--- config.mk ---
export PLATFORM = ihp-sg13g2
export DESIGN_NAME = fu_ls_buf
export DESIGN_NICKNAME = d
export VERILOG_FILES = /design/src/rtl/fu_ls_buf.sv
export SDC_FILE = /design/constraint.sdc
export NUM_CORES = 1
export LEC_CHECK = 0
export BUFFER_PORTS_ARGS = -buffer_cell sg13g2_buf_4
export CAP_MARGIN = 20
export CORE_MARGIN = 18
export CORE_UTILIZATION = 35
export DETAILED_ROUTE_END_ITERATION = 8
export PLACE_DENSITY = 0.65
export SLEW_MARGIN = 10
export SYNTH_ARGS = -nofsm -noshare
export SYNTH_HDL_FRONTEND = slang
export SYNTH_SLANG_ARGS = --single-unit
--- constraint.sdc ---
create_clock -name clock -period 2.7 [get_ports clock]
set_clock_uncertainty 0.05 [all_clocks]
set_input_delay 0.405 -clock clock [delete_from_list [all_inputs] [get_ports clock]]
set_output_delay 0.405 -clock clock [all_outputs]
set_load 0.05 [all_outputs]
--- src/rtl/fu_ls_buf.sv ---
// Load/store functional-unit buffer: holds up to DEPTH memory ops, issues them to the
// LSQ in allocation order, collects load data and hands results to writeback in order.
module fu_ls_buf #(
    parameter int XLEN       = 32,
    parameter int DEPTH      = 4,
    parameter int SQ_IDX_LEN = 3,
    parameter int TAG_LEN    = 6
) (
    input  logic                  clock,
    input  logic                  reset,
    input  logic                  squash,
    input  logic                  in_valid,
    output logic                  in_ready,
    input  logic                  in_store,
    input  logic [2:0]            in_funct3,
    input  logic [XLEN-1:0]       in_base,
    input  logic [XLEN-1:0]       in_imm,
    input  logic [XLEN-1:0]       in_data,
    input  logic [SQ_IDX_LEN-1:0] in_sq_pos,
    input  logic [TAG_LEN-1:0]    in_tag,
    output logic                  req_valid,
    input  logic                  req_ready,
    output logic                  req_store,
    output logic [XLEN-1:0]       req_addr,
    output logic [XLEN-1:0]       req_data,
    output logic [1:0]            req_size,
    output logic [SQ_IDX_LEN-1:0] req_sq_pos,
    input  logic                  rsp_valid,
    input  logic [XLEN-1:0]       rsp_data,
    output logic                  wb_valid,
    input  logic                  wb_ready,
    output logic [TAG_LEN-1:0]    wb_tag,
    output logic [XLEN-1:0]       wb_result,
    output logic                  wb_misalign
);
    localparam int IW = $clog2(DEPTH);
    localparam int PW = IW + 1;
    localparam int DW = IW + 2;

    typedef enum logic [1:0] {S_FREE, S_REQ, S_WAIT, S_DONE} state_t;

    state_t                  st       [DEPTH];
    logic                    e_store  [DEPTH];
    logic [2:0]              e_funct3 [DEPTH];
    logic [XLEN-1:0]         e_addr   [DEPTH];
    logic [XLEN-1:0]         e_data   [DEPTH];
    logic [SQ_IDX_LEN-1:0]   e_sq_pos [DEPTH];
    logic [TAG_LEN-1:0]      e_tag    [DEPTH];
    logic [XLEN-1:0]         e_result [DEPTH];
    logic                    e_mis    [DEPTH];

    logic [PW-1:0] alloc_ptr, head_ptr;
    logic [DW-1:0] drop_cnt;

    logic [IW-1:0] alloc_idx, head_idx;
    assign alloc_idx = alloc_ptr[IW-1:0];
    assign head_idx  = head_ptr[IW-1:0];

    // Full when the indices meet but the wrap bits differ.
    assign in_ready = !((alloc_ptr[IW] != head_ptr[IW]) && (alloc_idx == head_idx));

    logic [XLEN-1:0] in_addr;
    logic            in_mis, accept;
    assign in_addr = in_base + in_imm;
    assign in_mis  = ((in_funct3[1:0] == 2'd1) && in_addr[0]) ||
                     ((in_funct3[1:0] == 2'd2) && (in_addr[1:0] != 2'b00));
    assign accept  = in_valid && in_ready && !squash;

    // Oldest REQ and oldest WAIT entries, searched from the head so issue and
    // completion follow allocation order; misaligned entries are skipped naturally.
    logic          req_found, wait_found;
    logic [IW-1:0] req_idx, wait_idx, idx;
    logic [DW-1:0] n_wait;
    always_comb begin
        req_found  = 1'b0;
        req_idx    = '0;
        wait_found = 1'b0;
        wait_idx   = '0;
        n_wait     = '0;
        idx        = '0;
        for (int i = 0; i < DEPTH; i++) begin
            idx = head_idx + IW'(i);
            if (!req_found && st[idx] == S_REQ) begin
                req_found = 1'b1;
                req_idx   = idx;
            end
            if (!wait_found && st[idx] == S_WAIT) begin
                wait_found = 1'b1;
                wait_idx   = idx;
            end
            if (st[idx] == S_WAIT) n_wait = n_wait + DW'(1);
        end
    end

    assign req_valid  = req_found;
    assign req_store  = e_store[req_idx];
    assign req_addr   = e_addr[req_idx];
    assign req_data   = e_data[req_idx];
    assign req_size   = e_funct3[req_idx][1:0];
    assign req_sq_pos = e_sq_pos[req_idx];

    assign wb_valid    = (st[head_idx] == S_DONE);
    assign wb_tag      = e_tag[head_idx];
    assign wb_result   = e_result[head_idx];
    assign wb_misalign = e_mis[head_idx];

    logic req_fire, wb_fire, rsp_hit, rsp_drop;
    assign req_fire = req_valid && req_ready;
    assign wb_fire  = wb_valid && wb_ready;
    assign rsp_drop = rsp_valid && (drop_cnt != '0);
    assign rsp_hit  = rsp_valid && (drop_cnt == '0) && wait_found;

    function automatic logic [XLEN-1:0] ld_ext(input logic [2:0] f3, input logic [XLEN-1:0] d);
        case (f3[1:0])
            2'd0:    return {{(XLEN-8){~f3[2] & d[7]}}, d[7:0]};
            2'd1:    return {{(XLEN-16){~f3[2] & d[15]}}, d[15:0]};
            default: return d;
        endcase
    endfunction

    always_ff @(posedge clock) begin
        if (reset) begin
            alloc_ptr <= '0;
            head_ptr  <= '0;
            drop_cnt  <= '0;
            for (int i = 0; i < DEPTH; i++) begin
                st[i]       <= S_FREE;
                e_store[i]  <= 1'b0;
                e_funct3[i] <= '0;
                e_addr[i]   <= '0;
                e_data[i]   <= '0;
                e_sq_pos[i] <= '0;
                e_tag[i]    <= '0;
                e_result[i] <= '0;
                e_mis[i]    <= 1'b0;
            end
        end else if (squash) begin
            // Loads already at the LSQ (including one issued this cycle) will still
            // answer; count them so their responses are discarded later.
            alloc_ptr <= '0;
            head_ptr  <= '0;
            drop_cnt  <= drop_cnt + n_wait + DW'(req_fire && !req_store)
                         - DW'(rsp_valid && (drop_cnt != '0 || n_wait != '0));
            for (int i = 0; i < DEPTH; i++) st[i] <= S_FREE;
        end else begin
            if (rsp_drop) drop_cnt <= drop_cnt - DW'(1);
            if (accept) begin
                st[alloc_idx]       <= in_mis ? S_DONE : S_REQ;
                e_store[alloc_idx]  <= in_store;
                e_funct3[alloc_idx] <= in_funct3;
                e_addr[alloc_idx]   <= in_addr;
                e_data[alloc_idx]   <= in_data;
                e_sq_pos[alloc_idx] <= in_sq_pos;
                e_tag[alloc_idx]    <= in_tag;
                e_result[alloc_idx] <= '0;
                e_mis[alloc_idx]    <= in_mis;
                alloc_ptr           <= alloc_ptr + PW'(1);
            end
            if (req_fire) st[req_idx] <= e_store[req_idx] ? S_DONE : S_WAIT;
            if (rsp_hit) begin
                st[wait_idx]       <= S_DONE;
                e_result[wait_idx] <= ld_ext(e_funct3[wait_idx], rsp_data);
            end
            if (wb_fire) begin
                st[head_idx] <= S_FREE;
                head_ptr     <= head_ptr + PW'(1);
            end
        end
    end
endmodule
==> results.md, run 1 <==
* Area leader, netlist: dfrbpq_1
* Fin crit period at 2632 ps
* Clock Tree Buf Depth at 3
* Arr. time, crit path at 2790 ps
* CTS Sinks at 460
* Share of cells above drive strength 1 at 13.83%
* Tcrit/Tclk final at 97.48%
* Final wirelength at 98580 µm
* Pwr Density at 312.1 nW/µm²
* Total power at 17.35 mW
* # rows at between 90 and 100
* Maximum clock rate at 0.3799 GHz
* Synth warnings at 1
* N_taps at 0
* Post-synth top cells: nand2_1, dfrbpq_1, o21ai_1
* ANT nets after route at 0
* CP Capture Type: register
* Leak at 4657 nW
* Drt drc at 0
* Setup crit start kind: register
* DRT iter0 DRCs at 1054
* CP max stage cell: mux4_1
* Syn-to-layout area delta at 25.86%
* Input/output buffers at 259
* First-pass GRT wire length at about 150000 µm
* Pin count of the biggest net entering global routing at 17
* Via count at 19450
* GP Congestion at between 0.5 and 0.6
* Final Max Tran Viols at 0
* Final setup viols at 0
* Maximum vdd drop at approximately 5.7 mV
* Final hold vios at 0
* Synth area leaders: dfrbpq_1, mux4_1, o21ai_1
* Synthesized flop and latch total at 460
* Worst setup path class: register to register
* Share of the synthesized area in the top cell type at roughly 50%
* Cells after synthesis at between 2000 and 3000
* Avg WL per Cell at 29.43 µm
* DP Wirelength at ~77000 µm
* Violated checks: max-fanout violations
* Status: finished with violations
* Total gr overflow at 0
* CTS clock-pin slew for the worst setup and hold paths at 30 ps
* Max-fanout violation count at 1
* CP Buf/Inv Count at 7
* Die H at between 300 and 400 µm
* Die area at 153100 µm²
* Post-synthesis sequential area ratio at 51.02%
* ANT cells at 0
* Place WS at -0.3075 ps
* Fillers at between 7000 and 8000
* CTS tree: built
* Starting Density at 35.42%
* Worst Hold Class: input port to register
* Most numerous cell in the Yosys netlist: nand2_1
* Crit path largest cell delay at 270 ps
* I/O pin count at 260
* Top FF cell, synth: dfrbpq_1
* Cts hold-fix bufs at 0
* Core region area at 124700 µm²
* First-pass iteration count of the detailed router at 5
* Vias in the first global route at 20320
* Initial antenna violation count at 0
* Area occupied by registers at 22550 µm²
* Crit path cell chain: mux4_1 > nand2b_2 > buf_2 > nor2b_2 > a22oi_1 > o21ai_1 > buf_1 > buf_1 > buf_1 > buf_1 > mux4_1 > buf_8 > o21ai_1 > o21ai_1 > a22oi_1 > buf_2 > o21ai_1 > a21o_1 > a21oi_1
* H-tree lvl count at 4
* Nets at 3492
* Largest fanout on the critical path at 7
* Slew @ Worst Pin at 445.7 ps
* Clk Latency, worst-skew pair at between 300 and 400 ps
* Max transition margin at between 80 and 90%
* Required time of the worst setup path at 2850 ps
* Via/cell ratio at 5.807
* Maxcap violations at 0
* Syn Area/Cell at around 18 µm²
* Worst path top cell family by delay: compound AO/OA/AOI/OAI gates
* CTS buffer count at 75
* Clk root buf: buf_16
* GRT Total Usage at 8.286%
* Multi-input logic area at 19130 µm²
* Post-route setup slack at between 60 and 70 ps
* Netlist cell types at 40
* Die width at 391.3 µm
* R2r setup slk at between 60 and 70 ps
* Post-Syn Area at about 44000 µm²
-- power by group --
group	internal [mW]	switching, mW
logic	0.583	0.786
clock network	4.36	2.19
registers	9.38	0.0503
-- stage by stage --
stage | TNS, ps | util, % | instances | hold slack (ps) | instance area (µm²)
after global placement | 0 | 41.20 | 3242 | 221.3 | 51370
after CTS | -55.05 | 44.29 | 3331 | 152.8 | 55230
after floorplan | 0 | - | 2966 | 211.7 | 47500
after detailed placement | -0.3075 | 41.20 | 3242 | 227.4 | 51370
after global routing | -168.3 | 44.58 | 3349 | 80.59 | 55600
final | 0 | 44.58 | 3349 | 191.6 | 55600
-- flip-flops by register name, summed over array words and instances, names as in the netlist, 4 cells and up, named ones only --
signal and cells:
drop_cnt 4, e_addr 128, e_data 128, e_funct3 12, e_mis 4, e_result 128
e_sq_pos 12, e_store 4, e_tag 24, st 8
-- logic make-up after synthesis --
kind of cell           Yosys count  share of synthesized area (%)
XOR/XNOR                        84                          2.760
AND/OR/NAND/NOR                913                          16.85
multiplexers                   128                          10.68
flip-flops                     460                          51.02
AO/OA/AOI/OAI                  601                          12.93
other                            1                        0.01643
buffers and inverters          320                          5.746
-- per-layer routing --
metal	GRT usage, %	up-vias	wire length (µm)
Metal1	-	10410	-
Metal2	19.52	8801	51280
Metal3	14.07	232	45860
Metal4	0.05765	2	1387
Metal5	0	-	41
-- layout by cell type (no fill, tap or decap), types with 4 or more instances in the layout --
cell type  Yosys  final
a221oi_1      12     12
buf_1        223    250
xor2_1        30     30
nor2b_1       22     20
nand3_1      223    223
dfrbpq_2       0      8
or2_1         16     16
and2_1        15     15
dfrbpq_1     460    452
tiehi          1    460
nor2b_2        2      4
inv_1         36     35
nand2b_1      16     15
a22oi_1       24     24
nor3_1        21     21
mux4_1       120    120
xnor2_1       54     54
nor2_1        67     66
buf_4         15    266
nand2_1      491    491
a21o_1        18     18
a21oi_2       16     17
a21oi_1      106    105
buf_2         39     41
nor2_2         4      5
buf_16         0     81
buf_8          6     27
nand2b_2       3      4
mux2_1         7      7
and3_1        12     12
o21ai_1      425    425
-- final cells by class --
cell class              instances  share of cell area [%]
repair buffers                584                   12.02
clock buffers                  81                   6.609
flip-flops and latches        460                   40.56
inverters                      37                  0.3818
multi-input cells            1726                   34.40
tie cells                     460                   6.005
clock inverters                 1                 0.01958
-- worst min-delay path, stage by stage --
cell,delay (ps)
buf_4,70
nand2_1,30
o21ai_1,40
-- path summary, 6_finish.rpt --
path,from,to,cells after the start
setup reg to reg,head_ptr[1],drop_cnt[3],19
hold / removal,in_data[24],e_data[1][24],3
hold reg to reg,e_addr[3][28],e_addr[3][28],2
setup / recovery,head_ptr[1],drop_cnt[3],19
-- repair_timing --
item / 4_1_cts / 5_1_grt
endpoints found under the setup margin: 83 / 106
hold endpoints to repair: 0 / 0
setup buffers: 7 / 18
gates resized for setup: 31 / 38
pin swaps: 2 / 6
Power figures use the tool's default switching activity.
==> inputs of run 2 (changes only) <==
--- a/config.mk
+++ b/config.mk
@@ -11,6 +11,7 @@
 export CORE_UTILIZATION = 35
 export DETAILED_ROUTE_END_ITERATION = 8
 export PLACE_DENSITY = 0.65
+export SKIP_LAST_GASP = 1
 export SLEW_MARGIN = 10
 export SYNTH_ARGS = -nofsm -noshare
 export SYNTH_HDL_FRONTEND = slang
==> constraint.sdc (replaced) <==
create_clock -name clock -period 3 [get_ports clock]
set_clock_uncertainty 0.05 [all_clocks]
set_input_delay 0.45 -clock clock [delete_from_list [all_inputs] [get_ports clock]]
set_output_delay 0.45 -clock clock [all_outputs]
set_load 0.05 [all_outputs]
==> results.md, run 2 (synthesis gave the netlist of run 1 again) <==
* Status: finished with violations
* Violated checks: max-fanout violations
* Worst setup path class: register to output port
* Die area at 153100 µm²
* Max transition margin at 78.47%
* Setup crit start kind: register
* N_taps at 0
* ANT cells at 0
* Largest fanout on the critical path at 8
* Routed wl Metal3 at roughly 46000 µm
* Tcrit/Tclk final at 95.58%
* Leak at 4680 nW
* First-pass iteration count of the detailed router at 5
* Pin count of the biggest net entering global routing at 17
* I/O pin count at 260
* Non-Filler Instances at between 3000 and 4000
* CTS buffer count at 75
* GRT Total Usage at approximately 8.2%
* Syn-to-layout area delta at 24.25%
* Maximum clock rate at 0.3487 GHz
* Nets at 3450
* CTS Sinks at 460
* Clk root buf: buf_16
* Post-route setup slack at 132.6 ps
* Maximum vdd drop at 5.288 mV
* WL Metal2 at 49290 µm
* GP Congestion at approximately 0.52
* Total gr overflow at 0
* Final hold vios at 0
* Clk Latency, worst-skew pair at 330 ps
* Input/output buffers at approximately 260
* Via count at 19470
* Hold WS at 231.4 ps
* Avg WL per Cell at just under 30 µm
* Die width at a little under 400 µm
* CP Capture Type: output port
* Metal4 Wirelength at 1471 µm
* CTS tree: built
* Drt drc at 0
* Final setup viols at 0
* Cells after DPL at 3221
* Vias in the first global route at 20220
* DP Wirelength at 76560 µm
* Pwr Density at 283.4 nW/µm²
* Worst Hold Class: register to register
* Maxcap violations at 0
* Unrepaired setup endpoints after global routing: false
* Fin crit period at approximately 2900 ps
* Place WS at 213.2 ps
* Initial antenna violation count at 0
* # rows at between 90 and 100
* Die H at 391.3 µm
* Largest regs: e_addr (128), e_data (128), e_result (128)
* CTS clock-pin slew for the worst setup and hold paths at 30 ps
* First-pass GRT wire length at 147200 µm
* DRT iter0 DRCs at 1038
* Setup tns final at 0 ps
* Clock Tree Buf Depth at 3
* H-tree lvl count at 4
* Core region area at 124700 µm²
* Max-fanout violation count at 1
* Arr. time, crit path at 2370 ps
* Final Max Tran Viols at 0
* Slew @ Worst Pin at 539.8 ps
* Starting Density at between 30% and 40%
* Required time of the worst setup path at 2500 ps
* Via/cell ratio at about 6
* Share of cells above drive strength 1 at 12.55%
* Final wirelength at just under 100000 µm
* Most common cell after layout, fill and taps aside: nand2_1
* ANT nets after route at 0
* Commonest non-fill, non-tap cells in the layout: nand2_1, tiehi, dfrbpq_1
==> run 2: cell types whose count changed in the layout (fill, tap and decap cells not counted), moves of 2 or more <==
cell,change
nor2b_1,+2
nor2b_2,-2
buf_2,-16
buf_4,+2
dfrbpq_1,+7
dfrbpq_2,-7
buf_8,-21
buf_1,-7
==> run 2: critical path, cell delays in order (launching register included) <==
cell and delay, ps:
dfrbpq_1 280, buf_2 180, mux4_1 170, nand2b_2 140
nor2b_2 100, or2_1 110, a22oi_1 80, buf_2 140
buf_1 210, buf_2 240, mux4_1 280, buf_4 120
==> run 2: power breakdown <==
part	switching, mW	internal, mW	total [mW]
Sequential	0.0457	8.44	8.48
Clock	1.95	3.92	5.87
Combinational	0.700	0.496	1.20
Total	2.69	12.9	15.6
==> run 2: layer usage <==
metal | global-route usage (%) | up-vias | part of all wire (%)
Metal5 | 0 | - | 0.034
Metal1 | - | 10300 | -
Metal2 | 18.96 | 8905 | 51
Metal3 | 14.11 | 254 | 48
Metal4 | 0 | 4 | 1.5
==> run 2: cell type report <==
type	instances	area [µm²]
flip-flops and latches	460	22540
fillers	7436	69810
clock inverters	1	10.89
inverters	37	208.7
clock buffers	81	3674
multi-input cells	1726	19090
tie cells	460	3338
repair buffers	542	6022
==> run 2: path summary, 6_finish.rpt <==
check | startpoint | slack, ps | cells after the start | endpoint
worst max-delay path | head_ptr[1] | 130 | 11 | req_addr[5]
worst min-delay path | e_addr[2][26] | 230 | 2 | e_addr[2][26]
worst max register to register | head_ptr[1] | 280 | 12 | e_addr[3][8]
worst min register to register | e_addr[2][26] | 230 | 2 | e_addr[2][26]
==> run 2: metrics by stage <==
stage	cell area (µm²)	util, %	power (mW)
finish	54880	44.01	15.55
global route	54880	44.01	15.96
CTS	54860	43.99	15.63
detailed placement	51130	41.01	9.740
global placement	51130	41.01	9.734
floorplan	47500	-	9.350
==> run 2: repair_timing <==
item	CTS	global route
pin swaps	2	0
setup buffers	4	0
hold endpoints to repair	0	0
hold buffers	0	0
gates resized for setup	6	7
endpoints found under the setup margin	44	25
==> inputs of run 3 (changes only) <==
--- a/config.mk
+++ b/config.mk
@@ -7,6 +7,7 @@
 export LEC_CHECK = 0
 export BUFFER_PORTS_ARGS = -buffer_cell sg13g2_buf_4
 export CAP_MARGIN = 20
+export CORE_ASPECT_RATIO = 0.5
 export CORE_MARGIN = 18
 export CORE_UTILIZATION = 35
 export DETAILED_ROUTE_END_ITERATION = 8
==> results.md, run 3 (synthesis gave the netlist of run 1 again) <==
* CTS clock-pin slew for the worst setup and hold paths at 30 ps
* Core region area at 125300 µm²
* Critical Path Start: head_ptr[1]
* Syn-to-layout area delta at 24.47%
* Arr. time, crit path at 2330 ps
* I/O pin count at 260
* Psw at ~2.7 mW
* CTS buffer count at 75
* ANT nets after route at 0
* Critical Path Stages at 12
* Max transition margin at between 80% and 90%
* CP Buf/Inv Count at 6
* N_taps at 0
* GRT Total Usage at 8.144%
* Largest regs: e_addr (128), e_data (128), e_result (128)
* Initial antenna violation count at 0
* Setup crit end: req_sq_pos[1]
* Setup tns final at 0 ps
* Slew @ Worst Pin at 487.4 ps
* Worst r2r src: head_ptr[1]
* Core Util, Final at 43.89%
* CP max stage cell: dfrbpq_1
* Share of cells above drive strength 1 at around an eighth
* Clk root buf: buf_16
* Die H at 287.2 µm
* Largest fanout on the critical path at 8
* Reg2Reg Capture Point: e_result[0][31]
* Total gr overflow at 0
* Net Sw Frac at 17.51%
* Most common cell after layout, fill and taps aside: nand2_1
* Internal power at 12.86 mW
* Max-fanout violation count at 1
* R2r worst-path depth at 15
* Setup crit start kind: register
* Share of power burned in registers at 54.4%
* H-tree lvl count at 4
* Drt drc at 0
* Pin count of the biggest net entering global routing at 17
* Final hold vios at 0
* Final Max Tran Viols at 0
* Worst path top cell family by delay: buffers and inverters
* Starting Density at approximately a third
* DP Wirelength at about 80000 µm
* Fin crit period at 2833 ps
* Input/output buffers at 259
* First-pass GRT wire length at 149200 µm
* Commonest non-fill, non-tap cells in the layout: nand2_1, dfrbpq_1, tiehi
* CP Capture Type: output port
* Via count at 20040
* # rows at 66
* R2r setup slk at approximately 300 ps
* Non-Filler Instances at 3319
* DRT iter0 DRCs at around 1100
* GP Congestion at ~0.46
* Leak at roughly 4700 nW
* Tcrit/Tclk final at a little over nine tenths
* Pwr Density at ~280 nW/µm²
* Required time of the worst setup path at approximately 2500 ps
* Comb pwr share at just under 8%
* Die width at 538.4 µm
* Nets at approximately 3500
* Placed inst area at 51260 µm²
* Die area at 154600 µm²
* CTS tree: built
* Cells after DPL at 3235
* CTS Sinks at 460
* Worst setup path class: register to output port
* Crit path cell chain: buf_2 > mux4_1 > nand2b_2 > o21ai_1 > a22oi_1 > o21ai_1 > buf_4 > buf_8 > buf_2 > buf_8 > mux4_1 > buf_4
* Avg WL per Cell at roughly 30 µm
* Maximum vdd drop at 5.159 mV
* Total power at 15.60 mW
* First-pass iteration count of the detailed router at 4
* Finished layout cell area at 54980 µm²
* Status: finished with violations
* Clock Tree Buf Depth at 3
* Crit path largest cell delay at 280 ps
* Clk Latency, worst-skew pair at roughly 320 ps
* Maxcap violations at 0
* Final setup viols at 0
* Cts hold-fix bufs at 0
* ANT cells at 0
* Final wirelength at 99710 µm
* Vias in the first global route at 20380
* Maximum clock rate at around 0.35 GHz
* Via/cell ratio at 6.038
* Worst Hold Class: register to register
* Clock power frac at between 30% and 40%
* Violated checks: max-fanout violations
run 3: changes by cell type in the layout (fill, tap and decap cells not counted), sizes merged:
cell  previous run  this run
buf            623       635
run 3: layer usage:
layer | routed length, µm | vias to the layer above | global-route usage, %
Metal5 | 21 | - | 0
Metal2 | 55360 | 9333 | 20.72
Metal3 | 41970 | 362 | 12.60
Metal1 | - | 10340 | -
Metal4 | 2356 | 5 | 0.08690
run 3: area by class of cell:
type                       instances  area (µm²)
tie                              460        3338
clock buffer                      81        3674
fill                            7371       70280
clock inverter                     1       10.89
timing repair buffer             554        6124
sequential                       460       22530
inverter                          37       206.8
multi-input combinational       1726       19090
run 3: tightest hold or removal path: stages, from the launching register on:
cell	delay (ps)
dfrbpq_1	170
nand2_1	30
o21ai_1	40
run 3: repair_timing:
action	in CTS	in global routing
pin swaps	0	2
resized for setup	2	6
endpoints found under the setup margin	7	56
setup buffers	0	2
run 3: per-stage QoR:
step | hold slack (ps) | worst slack, ps
after floorplan | 211.7 | 515.0
after global placement | 220.9 | 318.4
after detailed placement | 224.8 | 269.4
after CTS | 195.1 | 2.518
after global routing | 182.8 | -10.79
final | 229.5 | 167.0
run 3: worst min path at each step:
stage	startpoint	end	slack [ps]	cells after the start
3_5_place_dp	e_data[3][17]	e_data[3][17]	220	2
2_1_floorplan	e_data[3][16]	e_data[3][16]	210	2
6_report	e_data[3][17]	e_data[3][17]	230	2
5_1_grt	in_data[19]	e_data[0][19]	180	3
4_1_cts	in_tag[0]	e_tag[2][0]	200	3
3_3_place_gp	e_data[3][12]	e_data[3][12]	220	2
run 3: power groups by stage:
| stage | clock, mW | combinational (mW) | sequential (mW) |
|---|---|---|---|
| final | 5.90 | 1.21 | 8.48 |
| after detailed placement | 0 | 1.20 | 8.55 |
| after global routing | 6.20 | 1.32 | 8.49 |
| after global placement | 0 | 1.19 | 8.55 |
| after CTS | 5.97 | 1.20 | 8.48 |
| after floorplan | 0 | 0.826 | 8.52 |
